<file path="src/rtl/rggen_rtl_pkg.sv">
// Shared register-bus types used by the bus bridges, the arbiter and the register-block adapter.
package rggen_rtl_pkg;

    typedef enum logic [1:0] {
        RGGEN_READ          = 2'b10,
        RGGEN_POSTED_WRITE  = 2'b01,
        RGGEN_WRITE         = 2'b11
    } rggen_access;

    typedef enum logic [1:0] {
        RGGEN_OKAY          = 2'b00,
        RGGEN_EXOKAY        = 2'b01,
        RGGEN_SLAVE_ERROR   = 2'b10,
        RGGEN_DECODE_ERROR  = 2'b11
    } rggen_status;

    typedef enum logic {
        RGGEN_ARB_IDLE,
        RGGEN_ARB_BUSY
    } rggen_arb_state;

endpackage

</file>
<file path="src/rtl/rggen_rr_arbiter.sv">
// Round-robin request arbiter with a rotating priority pointer.
// The pointer advances past the completing winner whenever i_update is asserted.
module rggen_rr_arbiter #(
    parameter int N = 2
) (
    input  logic         i_clk,
    input  logic         i_rst_n,
    input  logic [N-1:0] i_request,
    input  logic         i_update,
    input  logic [N-1:0] i_winner,
    output logic [N-1:0] o_grant
);
    localparam int PW = (N > 1) ? $clog2(N) : 1;

    logic [PW-1:0] r_pointer;
    logic [PW-1:0] w_winner_index;
    logic [PW-1:0] w_next_pointer;

    // Search starts at the pointer and wraps modulo N; first requester found wins.
    always_comb begin
        logic w_found;
        int   w_sum;
        o_grant = '0;
        w_found = 1'b0;
        w_sum   = 0;
        for (int i = 0; i < N; i++) begin
            w_sum = int'(r_pointer) + i;
            if (w_sum >= N) begin
                w_sum = w_sum - N;
            end
            if (!w_found && i_request[PW'(w_sum)]) begin
                o_grant[PW'(w_sum)] = 1'b1;
                w_found             = 1'b1;
            end
        end
    end

    always_comb begin
        w_winner_index = '0;
        for (int i = 0; i < N; i++) begin
            if (i_winner[i]) begin
                w_winner_index = PW'(i);
            end
        end
    end

    assign w_next_pointer = (w_winner_index == PW'(N - 1)) ? '0 : w_winner_index + PW'(1);

    always_ff @(posedge i_clk or negedge i_rst_n) begin
        if (!i_rst_n) begin
            r_pointer <= '0;
        end else if (i_update) begin
            r_pointer <= w_next_pointer;
        end
    end

endmodule

</file>
<file path="src/rtl/rggen_bus_arbiter.sv">
// Shares one register-bus slave port among HOSTS masters with round-robin arbitration;
// the grant is held from acceptance until the downstream ready and responses go only to the owner.
module rggen_bus_arbiter
    import rggen_rtl_pkg::*;
#(
    parameter int HOSTS         = 2,
    parameter int ADDRESS_WIDTH = 16,
    parameter int BUS_WIDTH     = 32
) (
    input  logic                       i_clk,
    input  logic                       i_rst_n,
    input  logic [HOSTS-1:0]           i_valid,
    input  rggen_access                i_access     [HOSTS],
    input  logic [ADDRESS_WIDTH-1:0]   i_address    [HOSTS],
    input  logic [BUS_WIDTH-1:0]       i_write_data [HOSTS],
    input  logic [BUS_WIDTH/8-1:0]     i_strobe     [HOSTS],
    output logic [HOSTS-1:0]           o_ready,
    output rggen_status                o_status     [HOSTS],
    output logic [BUS_WIDTH-1:0]       o_read_data  [HOSTS],
    output logic [HOSTS-1:0]           o_grant,
    output logic                       o_bus_valid,
    output rggen_access                o_bus_access,
    output logic [ADDRESS_WIDTH-1:0]   o_bus_address,
    output logic [BUS_WIDTH-1:0]       o_bus_write_data,
    output logic [BUS_WIDTH/8-1:0]     o_bus_strobe,
    input  logic                       i_bus_ready,
    input  rggen_status                i_bus_status,
    input  logic [BUS_WIDTH-1:0]       i_bus_read_data
);
    rggen_arb_state             r_state;
    logic [HOSTS-1:0]           r_grant;
    logic [HOSTS-1:0]           w_arb_grant;
    logic [HOSTS-1:0]           w_grant;
    logic                       w_bus_valid;
    logic                       w_complete;
    logic [1:0]                 w_access;
    logic [ADDRESS_WIDTH-1:0]   w_address;
    logic [BUS_WIDTH-1:0]       w_write_data;
    logic [BUS_WIDTH/8-1:0]     w_strobe;

    rggen_rr_arbiter #(
        .N  (HOSTS)
    ) u_rr_arbiter (
        .i_clk      (i_clk),
        .i_rst_n    (i_rst_n),
        .i_request  (i_valid),
        .i_update   (w_complete),
        .i_winner   (w_grant),
        .o_grant    (w_arb_grant)
    );

    // Reset gates the grant directly so the bus drops the moment i_rst_n falls.
    assign w_grant     = (!i_rst_n) ? '0 :
                         (r_state == RGGEN_ARB_BUSY) ? r_grant : w_arb_grant;
    assign w_bus_valid = |(i_valid & w_grant);
    assign w_complete  = w_bus_valid & i_bus_ready;

    always_comb begin
        w_access     = '0;
        w_address    = '0;
        w_write_data = '0;
        w_strobe     = '0;
        for (int j = 0; j < HOSTS; j++) begin
            if (w_bus_valid && w_grant[j]) begin
                w_access     = w_access     | i_access[j];
                w_address    = w_address    | i_address[j];
                w_write_data = w_write_data | i_write_data[j];
                w_strobe     = w_strobe     | i_strobe[j];
            end
        end
    end

    assign o_grant          = w_grant;
    assign o_bus_valid      = w_bus_valid;
    assign o_bus_access     = rggen_access'(w_access);
    assign o_bus_address    = w_address;
    assign o_bus_write_data = w_write_data;
    assign o_bus_strobe     = w_strobe;

    always_comb begin
        o_ready = '0;
        for (int j = 0; j < HOSTS; j++) begin
            o_ready[j]     = w_grant[j] & w_complete;
            o_status[j]    = w_grant[j] ? i_bus_status : RGGEN_OKAY;
            o_read_data[j] = w_grant[j] ? i_bus_read_data : '0;
        end
    end

    always_ff @(posedge i_clk or negedge i_rst_n) begin
        if (!i_rst_n) begin
            r_state <= RGGEN_ARB_IDLE;
            r_grant <= '0;
        end else begin
            case (r_state)
                RGGEN_ARB_IDLE: begin
                    if (w_bus_valid && !i_bus_ready) begin
                        r_state <= RGGEN_ARB_BUSY;
                        r_grant <= w_arb_grant;
                    end
                end
                RGGEN_ARB_BUSY: begin
                    if (i_bus_ready) begin
                        r_state <= RGGEN_ARB_IDLE;
                        r_grant <= '0;
                    end
                end
                default: begin
                    r_state <= RGGEN_ARB_IDLE;
                    r_grant <= '0;
                end
            endcase
        end
    end

`ifdef RGGEN_ENABLE_SVA
    a_grant_onehot: assert property (@(posedge i_clk) disable iff (!i_rst_n)
        $onehot0(o_grant));
    a_ready_granted: assert property (@(posedge i_clk) disable iff (!i_rst_n)
        ((o_ready & ~o_grant) == '0));
    a_valid_held: assert property (@(posedge i_clk) disable iff (!i_rst_n)
        (o_bus_valid && !i_bus_ready) |=> o_bus_valid);
    a_ready_with_valid: assert property (@(posedge i_clk) disable iff (!i_rst_n)
        i_bus_ready |-> o_bus_valid);
`endif

endmodule

</file>
<file path="config.mk">
export PLATFORM = asap7
export DESIGN_NAME = rggen_bus_arbiter
export DESIGN_NICKNAME = d
export VERILOG_FILES = /design/src/rtl/rggen_rtl_pkg.sv /design/src/rtl/rggen_rr_arbiter.sv /design/src/rtl/rggen_bus_arbiter.sv
export SDC_FILE = /design/constraint.sdc
export NUM_CORES = 1
export LEC_CHECK = 0
export BUFFER_PORTS_ARGS = -buffer_cell BUFx2_ASAP7_75t_R
export CORE_MARGIN = 1.2
export CORE_UTILIZATION = 27
export CORNER = BC
export DETAILED_ROUTE_END_ITERATION = 10
export GPL_TIMING_DRIVEN = 0
export PLACE_DENSITY_LB_ADDON = 0.08
export SLEW_MARGIN = 20
export SYNTH_ARGS = -nofsm -noshare
export SYNTH_HDL_FRONTEND = slang
export SYNTH_SLANG_ARGS = --single-unit
</file>
<file path="constraint.sdc">
# times in ps, capacitances in fF
create_clock -name i_clk -period 256 [get_ports i_clk]
set_clock_uncertainty 15 [all_clocks]
set_input_delay 76.8 -clock i_clk [delete_from_list [all_inputs] [get_ports i_clk]]
set_output_delay 76.8 -clock i_clk [all_outputs]
set_load 2 [all_outputs]
</file>
==> qor.txt, run 1 <==
number of placement rows: 28
highest cell delay on the worst timing path: 24 ps
routed vias: 2,089
final routed wire length divided by cell count: 1.75 µm
H-tree levels: 1
routability-driven placement congestion ratio: 0.535
Synth-to-Final Area Change: 143%
Avg Vias per Cell: 4.68
cell at the root of the clock tree: BUFx2_ASAP7_75t_R
top post-synthesis cells by count: AND2x2_ASAP7_75t_R, AND2x4_ASAP7_75t_R, BUFx2_ASAP7_75t_R, BUFx12f_ASAP7_75t_R, INVx1_ASAP7_75t_R
total routed wire length on the M2 layer: 246 µm
final-report max-slew violation count: 0
Setup crit end kind: primary output
crit-path leading delay family: buffers and inverters
max-cap check violation count: 0
Detail Route M3 WL: 313 µm
CTS tree: built
critical-path maximum fanout: 10
Async S/R FF share, synth: 100%
CP bufs+invs: 3
pwr/cell area: 2970 nW/µm²
global-route wire length before repair: 1140 µm
drt first pass iters: 2
maximum number of pins on one net before global-route repair: 11
number of hold-repair buffers added at the cts stage: 0
Setup Slack @ Placement: -33.5 ps
Most Crowded Layer GR: M2
yosys synthesis warning count: 1
highest ir drop seen on vdd: 925 µV
Final nets: 538
category of the worst setup path launch point: input pin
number of setup violations in the final report: 91
cell type contributing the most total cell area after synthesis: AND2x4_ASAP7_75t_R
setup TNS: -1428 ps
required time at the endpoint of the critical path: 164 ps
proportion of synthesized chip area in sequential cells: 6.72%
starting density of the core: 28.6%
Slew @ Worst Pin: 30.1 ps
Antenna Cells: 0
Non-Filler Instances: 446
Relative slew margins: 90.6%
M3 Use GR: 14.7%
cell area after technology mapping: 16.9 µm²
Remaining Overflow, GRT: 0
CP Data Arrival Time: 183 ps
violations in the final reports: setup timing
total instance count after detailed placement: 429
post-synthesis instance total: 154
maximum buffer depth of the clock tree: 2
vias in the first global route: 2,171
Port Buf Inserts: 182
Num CTS Buffers: 3
antenna violation net count after detailed routing: 0
prevailing post-synth register cell: DFFASRHQNx1_ASAP7_75t_R
Worst Hold Margin: 45.7 ps
worst reg-to-reg setup slack: 117 ps
final hold viol count: 0
horizontal die dimension: 10.3 µm
category of the critical setup timing path: input pin to primary output
share of post-route cells with drive strength above 1: 86.9%
wire length on M4: 121 µm
vertical die dimension: 10.3 µm
outcome: finished with violations
DRC Markers: 0
largest cells by area after synthesis: AND2x4_ASAP7_75t_R, AND2x2_ASAP7_75t_R, BUFx2_ASAP7_75t_R
area enclosed by the die boundary: 106 µm²
Tcrit/Tclk final: 107%
portion of synthesized cell area occupied by the leading cell type: 34.5%
reported leakage power: 39.5 nW
library cells used by synthesis: 17
area of the placeable core: 59.2 µm²
slowest CP cell: AND4x1_ASAP7_75t_R
cell-by-cell trace of the critical path: BUFx12f > AND4x1 > AO21x2 > BUFx6f > AND2x2 > BUFx3
Routed WL: 780 µm
Peak Freq: 3640 MHz
worst min-delay path category: flop to flop
Avg Cell Area, Syn: 0.110 µm²
clock edge transition at the registers on the reported setup and hold paths: 7 ps
worst setup margin: -18.4 ps
source-to-sink clock delay at the later pin of the worst-skew pair: 25 ps
clock sinks: 3
unrepaired setup endpoints after global routing: true
cell with the most instances after synthesis: AND2x2_ASAP7_75t_R
Boundary Pins: 274
detailed placement HPWL: 652 µm
M2 track demand over resource: 14.8%
M4 Resource Use GR: 5.69%
register bit count reported by yosys: 3
final core area utilization: 69.4%
total global-route track usage: 8.32%
Min Clock Period, post-route: 274 ps
initial drt markers: 13
## registers in the layout, indices dropped and copies added, names as in the netlist
name and count:
r_grant 1, r_state 1, u_rr_arbiter.r_pointer 1
## tightest hold or removal path, cell delays in order, from the launching register on
cell	delay (ps)
DFFASRHQNx1_ASAP7_75t_R	42
AND4x1_ASAP7_75t_R	16
AO21x1_ASAP7_75t_R	15
## layout make-up
class	count	area (µm²)
Sequential cell	3	1.14
Fill cell	277	18.1
Clock buffer	4	0.292
Timing Repair Buffer	195	19.3
Tap cell	56	1.63
Tie cell	39	1.71
Inverter	4	0.175
Buffer	45	4.52
Multi-Input combinational cell	100	12.3
## cell usage in the layout, fill, tap and decap left out
cell / synthesis / final
TIELOx1_ASAP7_75t_R: 1 / 36
TIEHIx1_ASAP7_75t_R: 1 / 3
BUFx4f_ASAP7_75t_R: 1 / 1
BUFx6f_ASAP7_75t_R: 0 / 63
BUFx12f_ASAP7_75t_R: 5 / 7
INVx1_ASAP7_75t_R: 4 / 4
AO21x1_ASAP7_75t_R: 2 / 2
OA21x2_ASAP7_75t_R: 2 / 2
BUFx3_ASAP7_75t_R: 3 / 26
NOR2x1_ASAP7_75t_R: 1 / 1
AND2x2_ASAP7_75t_R: 50 / 31
OA211x2_ASAP7_75t_R: 2 / 2
AND3x1_ASAP7_75t_R: 1 / 1
AND4x1_ASAP7_75t_R: 1 / 1
BUFx2_ASAP7_75t_R: 36 / 147
AO21x2_ASAP7_75t_R: 1 / 1
DFFASRHQNx1_ASAP7_75t_R: 3 / 3
AND2x4_ASAP7_75t_R: 40 / 59
## final timing paths
kind / cells after the start / startpoint / endpoint
min reg2reg: 2 / u_rr_arbiter.r_pointer / r_grant[0]
max: 6 / i_rst_n / o_read_data[49]
max reg2reg: 4 / r_state / u_rr_arbiter.r_pointer
max in group asynchronous: 4 / i_rst_n / u_rr_arbiter.r_pointer
min: 2 / u_rr_arbiter.r_pointer / r_grant[0]
min in group asynchronous: 4 / i_rst_n / r_grant[0]
## per-layer routing
metal,vias up,share of wire (%)
M1,855,-
M2,888,32
M3,233,40
M4,111,16
M5,2,12
M6,0,0
M7,-,0
## where the power goes
part / internal [mW] / switching (mW)
combinational: 0.0444 / 0.0294
clock: 0.0204 / 0.00883
sequential: 0.0174 / 0.00168
total: 0.0822 / 0.0399
## stage by stage
step / power (mW) / instance area (µm²)
6_report: 0.122 / 41.1
5_1_grt: 0.127 / 41.1
4_1_cts: 0.119 / 39.6
3_5_place_dp: 0.0848 / 33.4
3_3_place_gp: 0.0842 / 33.4
2_1_floorplan: 0.0494 / 18.5
## logic make-up after synthesis
group	share of synthesized area (%)
buffers and inverters	26.6
other	0.517
AOI/OAI and AO/OA	4.22
DFF	6.72
and+or+nand+nor	62.0
## repair_timing
item                                    CTS  global route
setup buffers                             7             3
pin swaps                                12             8
cloned                                    2             1
endpoints found under the setup margin   91            90
gates resized for setup                 189            32
(Power assumes the default switching activity.)
==> run 2, diff against run 1 <==
--- a/config.mk
+++ b/config.mk
@@ -10,4 +10,5 @@
 export CORE_UTILIZATION = 27
 export CORNER = BC
+export CTS_CLUSTER_SIZE = 14
 export DETAILED_ROUTE_END_ITERATION = 10
 export GPL_TIMING_DRIVEN = 0
==> constraint.sdc (replaced) <==
# times in ps, capacitances in fF
create_clock -name i_clk -period 256 [get_ports i_clk]
set_clock_uncertainty 15 [all_clocks]
set_input_delay 38.4 -clock i_clk [delete_from_list [all_inputs] [get_ports i_clk]]
set_output_delay 38.4 -clock i_clk [all_outputs]
set_load 2 [all_outputs]
==> run 2 against run 1 <==
Compared with the run above: the run now ends clean; first-iteration DRC count grew 120%; sequential power is essentially flat; non-clock buffer count shrank 12; design area shrank 18%; utilization shrank 12 points; global-route usage shrank 0.96 points; total power shrank 5.6%; count of clock-buffer cells in the layout is the same; setup slack gained 30 ps.
==> qor.txt, run 2 (synthesized netlist as in run 1, its figures left out) <==
Setup Slack @ Placement: 39.5 ps (was -33.5 ps)
horizontal die dimension: 10.3 µm (unchanged)
Worst R2R Start: r_state (unchanged)
switching power as a share of total power: 32.5% (was 32.7%)
Peak Freq: 4090 MHz (was 3640 MHz)
worst min-delay path category: input pin to asynchronous set/reset pin (was flop to flop)
Tcrit/Tclk final: 95.4% (was 107%)
portion of total power attributed to the clock network: 25.3% (was 23.9%)
endpoint of the worst-slack reg-to-reg timing path: r_grant[0] (was u_rr_arbiter.r_pointer)
cell-by-cell trace of the critical path: AND2x2 > OA211x2 > BUFx12f > BUFx12f > AND2x4 > BUFx2 (was BUFx12f > AND4x1 > AO21x2 > BUFx6f > AND2x2 > BUFx3)
pwr/cell area: 3410 nW/µm² (was 2970 nW/µm²)
Synth-to-Final Area Change: 99.8% (was 143%)
DRC Markers: 0 (unchanged)
Final nets: 526 (was 538)
setup TNS: 0 ps (was -1428 ps)
maximum number of pins on one net before global-route repair: 11 (unchanged)
CTS tree: built (unchanged)
highest cell delay on the worst timing path: 53 ps (was 24 ps)
antenna violation net count after detailed routing: 0 (unchanged)
initial drt markers: 28 (was 13)
Antenna Cells: 0 (unchanged)
detailed placement HPWL: 652 µm (unchanged)
total global-route track usage: 7.36% (was 8.32%)
cell at the root of the clock tree: BUFx2_ASAP7_75t_R (unchanged)
slowest CP cell: DFFASRHQNx1_ASAP7_75t_R (was AND4x1_ASAP7_75t_R)
maximum buffer depth of the clock tree: 2 (unchanged)
number of placement rows: 28 (unchanged)
proportion of power drawn by flip-flops and latches: 16.6% (was 15.7%)
clock edge transition at the registers on the reported setup and hold paths: 7 ps (about the same)
routability-driven placement congestion ratio: 0.535 (unchanged)
required time at the endpoint of the critical path: 203 ps (was 164 ps)
final routed wire length divided by cell count: 1.56 µm (was 1.75 µm)
number of gates resized after cts: 0 (was 189)
combinational power share: 58.1% (was 60.4%)
reported leakage power: 27.2 nW (was 39.5 nW)
Remaining Overflow, GRT: 0 (unchanged)
Num CTS Buffers: 3 (unchanged)
routed vias: 1,958 (was 2,089)
Relative slew margins: 87.9% (was 90.6%)
area enclosed by the die boundary: 106 µm² (unchanged)
Min Clock Period, post-route: 244 ps (was 274 ps)
Boundary Pins: 274 (unchanged)
vias in the first global route: 1,970 (was 2,171)
Avg Vias per Cell: 4.51 (was 4.68)
drt first pass iters: 2 (unchanged)
vertical die dimension: 10.3 µm (unchanged)
placed instance area: 33.4 µm² (unchanged)
area of the placeable core: 59.2 µm² (unchanged)
number of setup violations in the final report: 0 (was 91)
Routed WL: 679 µm (was 780 µm)
post-CTS setup buffer count: 0 (was 7)
Worst setup endpoint: o_bus_write_data[8] (was o_read_data[49])
Setup crit end kind: primary output (unchanged)
final hold viol count: 0 (unchanged)
critical-path maximum fanout: 10 (unchanged)
Slew @ Worst Pin: 38.6 ps (was 30.1 ps)
highest ir drop seen on vdd: 895 µV (was 925 µV)
number of hold-repair buffers added at the cts stage: 1 (was 0)
Port Buf Inserts: 182 (unchanged)
clock sinks: 3 (unchanged)
most common cell after layout, fill and taps aside: BUFx2_ASAP7_75t_R (unchanged)
category of the critical setup timing path: flop to primary output (was input pin to primary output)
outcome: completed (was finished with violations)
starting density of the core: 28.6% (unchanged)
category of the worst setup path launch point: flop (was input pin)
net switching power: 0.0374 mW (was 0.0399 mW)
Worst path most repeated cell: BUFx12f_ASAP7_75t_R
CP Launch Point: r_state (was i_rst_n)
CP Data Arrival Time: 191 ps (was 183 ps)
final-report max-slew violation count: 0 (unchanged)
Filler Cells Inserted: 332 (was 277)
H-tree levels: 1 (unchanged)
Design Area, Final: 33.8 µm² (was 41.1 µm²)
unrepaired setup endpoints after global routing: false (was true)
share of post-route cells with drive strength above 1: 86.5% (was 86.9%)
global-route wire length before repair: 1020 µm (was 1140 µm)
top flop regs: r_grant x1, r_state x1, u_rr_arbiter.r_pointer x1 (unchanged)
internal power: 0.0777 mW (was 0.0822 mW)
max-cap check violation count: 0 (unchanged)
top library cells by usage in the layout, fill and taps aside: BUFx2_ASAP7_75t_R, AND2x2_ASAP7_75t_R, AND2x4_ASAP7_75t_R (was BUFx2_ASAP7_75t_R, BUFx6f_ASAP7_75t_R, AND2x4_ASAP7_75t_R)
source-to-sink clock delay at the later pin of the worst-skew pair: 25 ps (about the same)
worst reg2reg path depth: 2 (was 4)
worst setup margin: 11.7 ps (was -18.4 ps)
worst reg-to-reg setup slack: 131 ps (was 117 ps)
run 2: final cells by class:
type	instances	area [µm²]	area share, %
Tie cell	39	1.71	5.05
Buffer	45	4.32	12.8
Multi-Input combinational cell	100	11.2	33.1
Sequential cell	3	1.14	3.36
Tap cell	56	1.63	4.83
Clock buffer	4	0.292	0.863
Timing Repair Buffer	183	13.3	39.5
Inverter	4	0.175	0.518
run 2: worst min path at each step:
stage                       start         end
final                     i_rst_n  r_grant[0]
after global routing      i_rst_n  r_grant[0]
after CTS                 i_rst_n  r_grant[0]
after detailed placement  i_rst_n  r_grant[0]
after global placement    i_rst_n  r_grant[0]
after floorplan           i_rst_n  r_grant[0]
run 2: routing by layer:
layer / wire [µm] / global-route usage (%)
M6: 0 / 0
M2: 215 / 13.4
M3: 236 / 11.6
M5: 93 / 5.74
M7: 0 / 0
M4: 134 / 6.10
run 2: through the flow:
step,hold slack (ps),cells,power [mW],utilization (%)
3_3_place_gp,26.9,429,0.0842,56.5
6_report,7.48,434,0.115,57.1
4_1_cts,7.24,434,0.115,57.1
5_1_grt,7.32,434,0.120,57.1
2_1_floorplan,6.50,191,0.0494,-
3_5_place_dp,27.4,429,0.0848,56.5
run 2: power groups by stage:
| stage | Sequential, mW | Combinational, mW | Clock (mW) |
|---|---|---|---|
| after floorplan | 0.0193 | 0.0301 | 0 |
| after global placement | 0.0193 | 0.0649 | 0 |
| after detailed placement | 0.0193 | 0.0655 | 0 |
| after CTS | 0.0191 | 0.0659 | 0.0296 |
| after global routing | 0.0193 | 0.0701 | 0.0303 |
| final | 0.0191 | 0.0669 | 0.0292 |
run 2: worst max-delay path: cells and delay by family (launching register included):
family                 cells  cell delay [ps]
AO/OA/AOI/OAI              1               26
buffers and inverters      3               48
flip-flops                 1               53
AND/OR/NAND/NOR            2               35
==> run 3, diff against run 2 <==
Settings changed: CORE_UTILIZATION 27 to 25, SETUP_SLACK_MARGIN from default to 40.0.
Clock period 256 ps to 200 ps, I/O delays scaled along.
==> run 3 against run 2 <==
Compared with the run above: the run now ends with setup timing unresolved; utilization rose by 10 points; die area rose by 6.1%; count of clock-buffer cells in the layout did not move; first-iteration DRC count fell by 39%; total power rose by 33%; non-clock buffer count rose by 9; sequential share of layout area fell by 0.72 points; global-route usage rose by 0.86 points; sequential power rose by 28%; register-to-register slack got worse by 61 ps; via count rose by 8.2%; worst hold slack got worse by 6.9 ps; critical path type unchanged; largest cell class unchanged; largest power group unchanged.
==> qor.txt, run 3 (synthesized netlist as in run 1, its figures left out) <==
required time at the endpoint of the critical path: 155 ps (was 203 ps)
cell at the root of the clock tree: BUFx2_ASAP7_75t_R (unchanged)
top library cells by usage in the layout, fill and taps aside: BUFx2_ASAP7_75t_R, BUFx6f_ASAP7_75t_R, AND2x4_ASAP7_75t_R (was BUFx2_ASAP7_75t_R, AND2x2_ASAP7_75t_R, AND2x4_ASAP7_75t_R)
routability-driven placement congestion ratio: 0.594 (was 0.535)
Avg Vias per Cell: 4.76 (was 4.51)
final routed wire length divided by cell count: 1.81 µm (was 1.56 µm)
max-cap check violation count: 0 (unchanged)
Setup crit end kind: primary output (unchanged)
Boundary Pins: 274 (unchanged)
Synth-to-Final Area Change: 154% (was 99.8%)
Min Clock Period, post-route: 232 ps
vias in the first global route: 2,230 (was 1,970)
setup TNS: -2409 ps (was 0 ps)
final hold viol count: 0 (unchanged)
Relative slew margins: 88.6% (was 87.9%)
Antenna Cells: 0 (unchanged)
worst reg2reg path depth: 3 (was 2)
detailed placement HPWL: 693 µm (was 652 µm)
Routed WL: 805 µm (was 679 µm)
category of the worst setup path launch point: flop (unchanged)
CP Data Arrival Time: 187 ps (was 191 ps)
number of placement rows: 29 (was 28)
CTS tree: built (unchanged)
proportion of power drawn by flip-flops and latches: 16.0% (was 16.6%)
combinational power share: 59.5% (was 58.1%)
Num CTS Buffers: 3 (unchanged)
worst setup margin: -31.7 ps (was 11.7 ps)
routed vias: 2,119 (was 1,958)
Peak Freq: 4320 MHz
Setup Slack @ Placement: -8.14 ps (was 39.5 ps)
Remaining Overflow, GRT: 0 (unchanged)
antenna violation net count after detailed routing: 0 (unchanged)
highest ir drop seen on vdd: 1020 µV (was 895 µV)
worst min-delay path category: input pin to asynchronous set/reset pin (unchanged)
switching power as a share of total power: 33.9% (was 32.5%)
clock sinks: 3 (unchanged)
slowest CP cell: DFFASRHQNx1_ASAP7_75t_R (unchanged)
DRC Markers: 0 (unchanged)
maximum number of pins on one net before global-route repair: 11 (unchanged)
wire length on M4: 163 µm (was 134 µm)
final-report max-slew violation count: 0 (unchanged)
final core area utilization: 67.3% (was 57.1%)
violations in the final reports: setup timing
reported leakage power: 42.7 nW (was 27.2 nW)
number of setup violations in the final report: 91 (was 0)
horizontal die dimension: 10.6 µm (was 10.3 µm)
most common cell after layout, fill and taps aside: BUFx2_ASAP7_75t_R (unchanged)
starting density of the core: 26.5% (was 28.6%)
cell-by-cell trace of the critical path: AND2x2 > OA211x2 > BUFx12f > BUFx6f > AND2x2 > BUFx2 (was AND2x2 > OA211x2 > BUFx12f > BUFx12f > AND2x4 > BUFx2)
total global-route track usage: 8.22% (was 7.36%)
H-tree levels: 1 (unchanged)
area of the placeable core: 63.8 µm² (was 59.2 µm²)
maximum buffer depth of the clock tree: 2 (unchanged)
initial drt markers: 17 (was 28)
pwr/cell area: 3570 nW/µm² (was 3410 nW/µm²)
Detail Route M3 WL: 274 µm (was 236 µm)
portion of total power attributed to the clock network: 24.5% (was 25.3%)
top flop regs: r_grant x1, r_state x1, u_rr_arbiter.r_pointer x1 (unchanged)
unrepaired setup endpoints after global routing: true (was false)
area enclosed by the die boundary: 113 µm² (was 106 µm²)
Worst Hold Margin: 0.585 ps (was 7.48 ps)
Worst path most repeated cell: AND2x2_ASAP7_75t_R (was BUFx12f_ASAP7_75t_R)
critical-path maximum fanout: 7 (was 10)
Final nets: 535 (was 526)
Tcrit/Tclk final: 116%
share of post-route cells with drive strength above 1: 86.8% (was 86.5%)
source-to-sink clock delay at the later pin of the worst-skew pair: 25 ps (about the same)
highest cell delay on the worst timing path: 51 ps (was 53 ps)
Port Buf Inserts: 182 (unchanged)
clock edge transition at the registers on the reported setup and hold paths: 7 ps (about the same)
internal power: 0.101 mW (was 0.0777 mW)
total routed wire length on the M2 layer: 248 µm (was 215 µm)
outcome: finished with violations (was completed)
total instance count after detailed placement: 431 (was 429)
top layer used by detailed routing: M5
net switching power: 0.0519 mW (was 0.0374 mW)
drt first pass iters: 2 (unchanged)
global-route wire length before repair: 1170 µm (was 1020 µm)
Slew @ Worst Pin: 36.5 ps (was 38.6 ps)
Non-Filler Instances: 445 (was 434)
vertical die dimension: 10.6 µm (was 10.3 µm)
category of the critical setup timing path: flop to primary output (unchanged)
-- run 3: cell types whose count changed in the layout (fill, tap and decap cells not counted) --
cell                delta
BUFx3_ASAP7_75t_R      +1
AND2x2_ASAP7_75t_R    -36
AND2x4_ASAP7_75t_R    +36
BUFx4f_ASAP7_75t_R     +1
BUFx2_ASAP7_75t_R     -79
BUFx6f_ASAP7_75t_R    +86
-- run 3: worst max-delay path, delay by kind of cell, from the launching register on --
family          cells  cell delay, ps
buf+inv             3              48
flops               1              51
compound gates      1              26
simple gates        2              35
-- run 3: cell type report --
cell class	count	area (µm²)
timing repair buffer	192	20.1
multi-input combinational	100	13.3
buffer	45	4.52
clock buffer	4	0.292
tie	39	1.71
sequential	3	1.14
tap	58	1.69
inverter	4	0.175
fill	322	20.9
-- run 3: path summary, 6_finish.rpt --
kind | end | slack [ps] | from
min in group i_clk | u_rr_arbiter.r_pointer | 7 | i_bus_ready
worst min-delay path | r_grant[0] | 0.6 | i_rst_n
worst max-delay path | o_bus_write_data[31] | -32 | r_state
max in group asynchronous | r_state | 157 | i_rst_n
worst max register to register | u_rr_arbiter.r_pointer | 70 | r_state
worst min register to register | u_rr_arbiter.r_pointer | 38 | u_rr_arbiter.r_pointer
-- run 3: layer usage --
metal	GRT usage (%)	vias up
M1	-	849
M2	14.6	893
M3	12.8	261
M4	7.22	116
M5	6.73	0
M6	0	0
M7	0	-
-- run 3: timing repair --
action | in CTS | in global routing
resized for setup | 247 | 4
hold buffers | 1 | 0
endpoints found under the hold margin | 3 | 0
setup endpoints to repair | 91 | 91
setup buffers | 3 | 1
pin swaps | 0 | 1
gates cloned | 4 | 1
-- run 3: power by group through the flow --
stage | Clock, mW | Sequential (mW) | Combinational (mW)
2_1_floorplan | 0 | 0.0247 | 0.0389
3_5_place_dp | 0 | 0.0248 | 0.0869
5_1_grt | 0.0403 | 0.0247 | 0.0959
6_report | 0.0376 | 0.0245 | 0.0910
4_1_cts | 0.0379 | 0.0245 | 0.0892
3_3_place_gp | 0 | 0.0247 | 0.0864
-- run 3: per-stage QoR --
step | cell area [µm²] | total power [mW]
after floorplan | 20.6 | 0.0635
after global placement | 35.6 | 0.111
after detailed placement | 35.6 | 0.112
after CTS | 42.6 | 0.152
after global routing | 42.9 | 0.161
final | 42.9 | 0.153
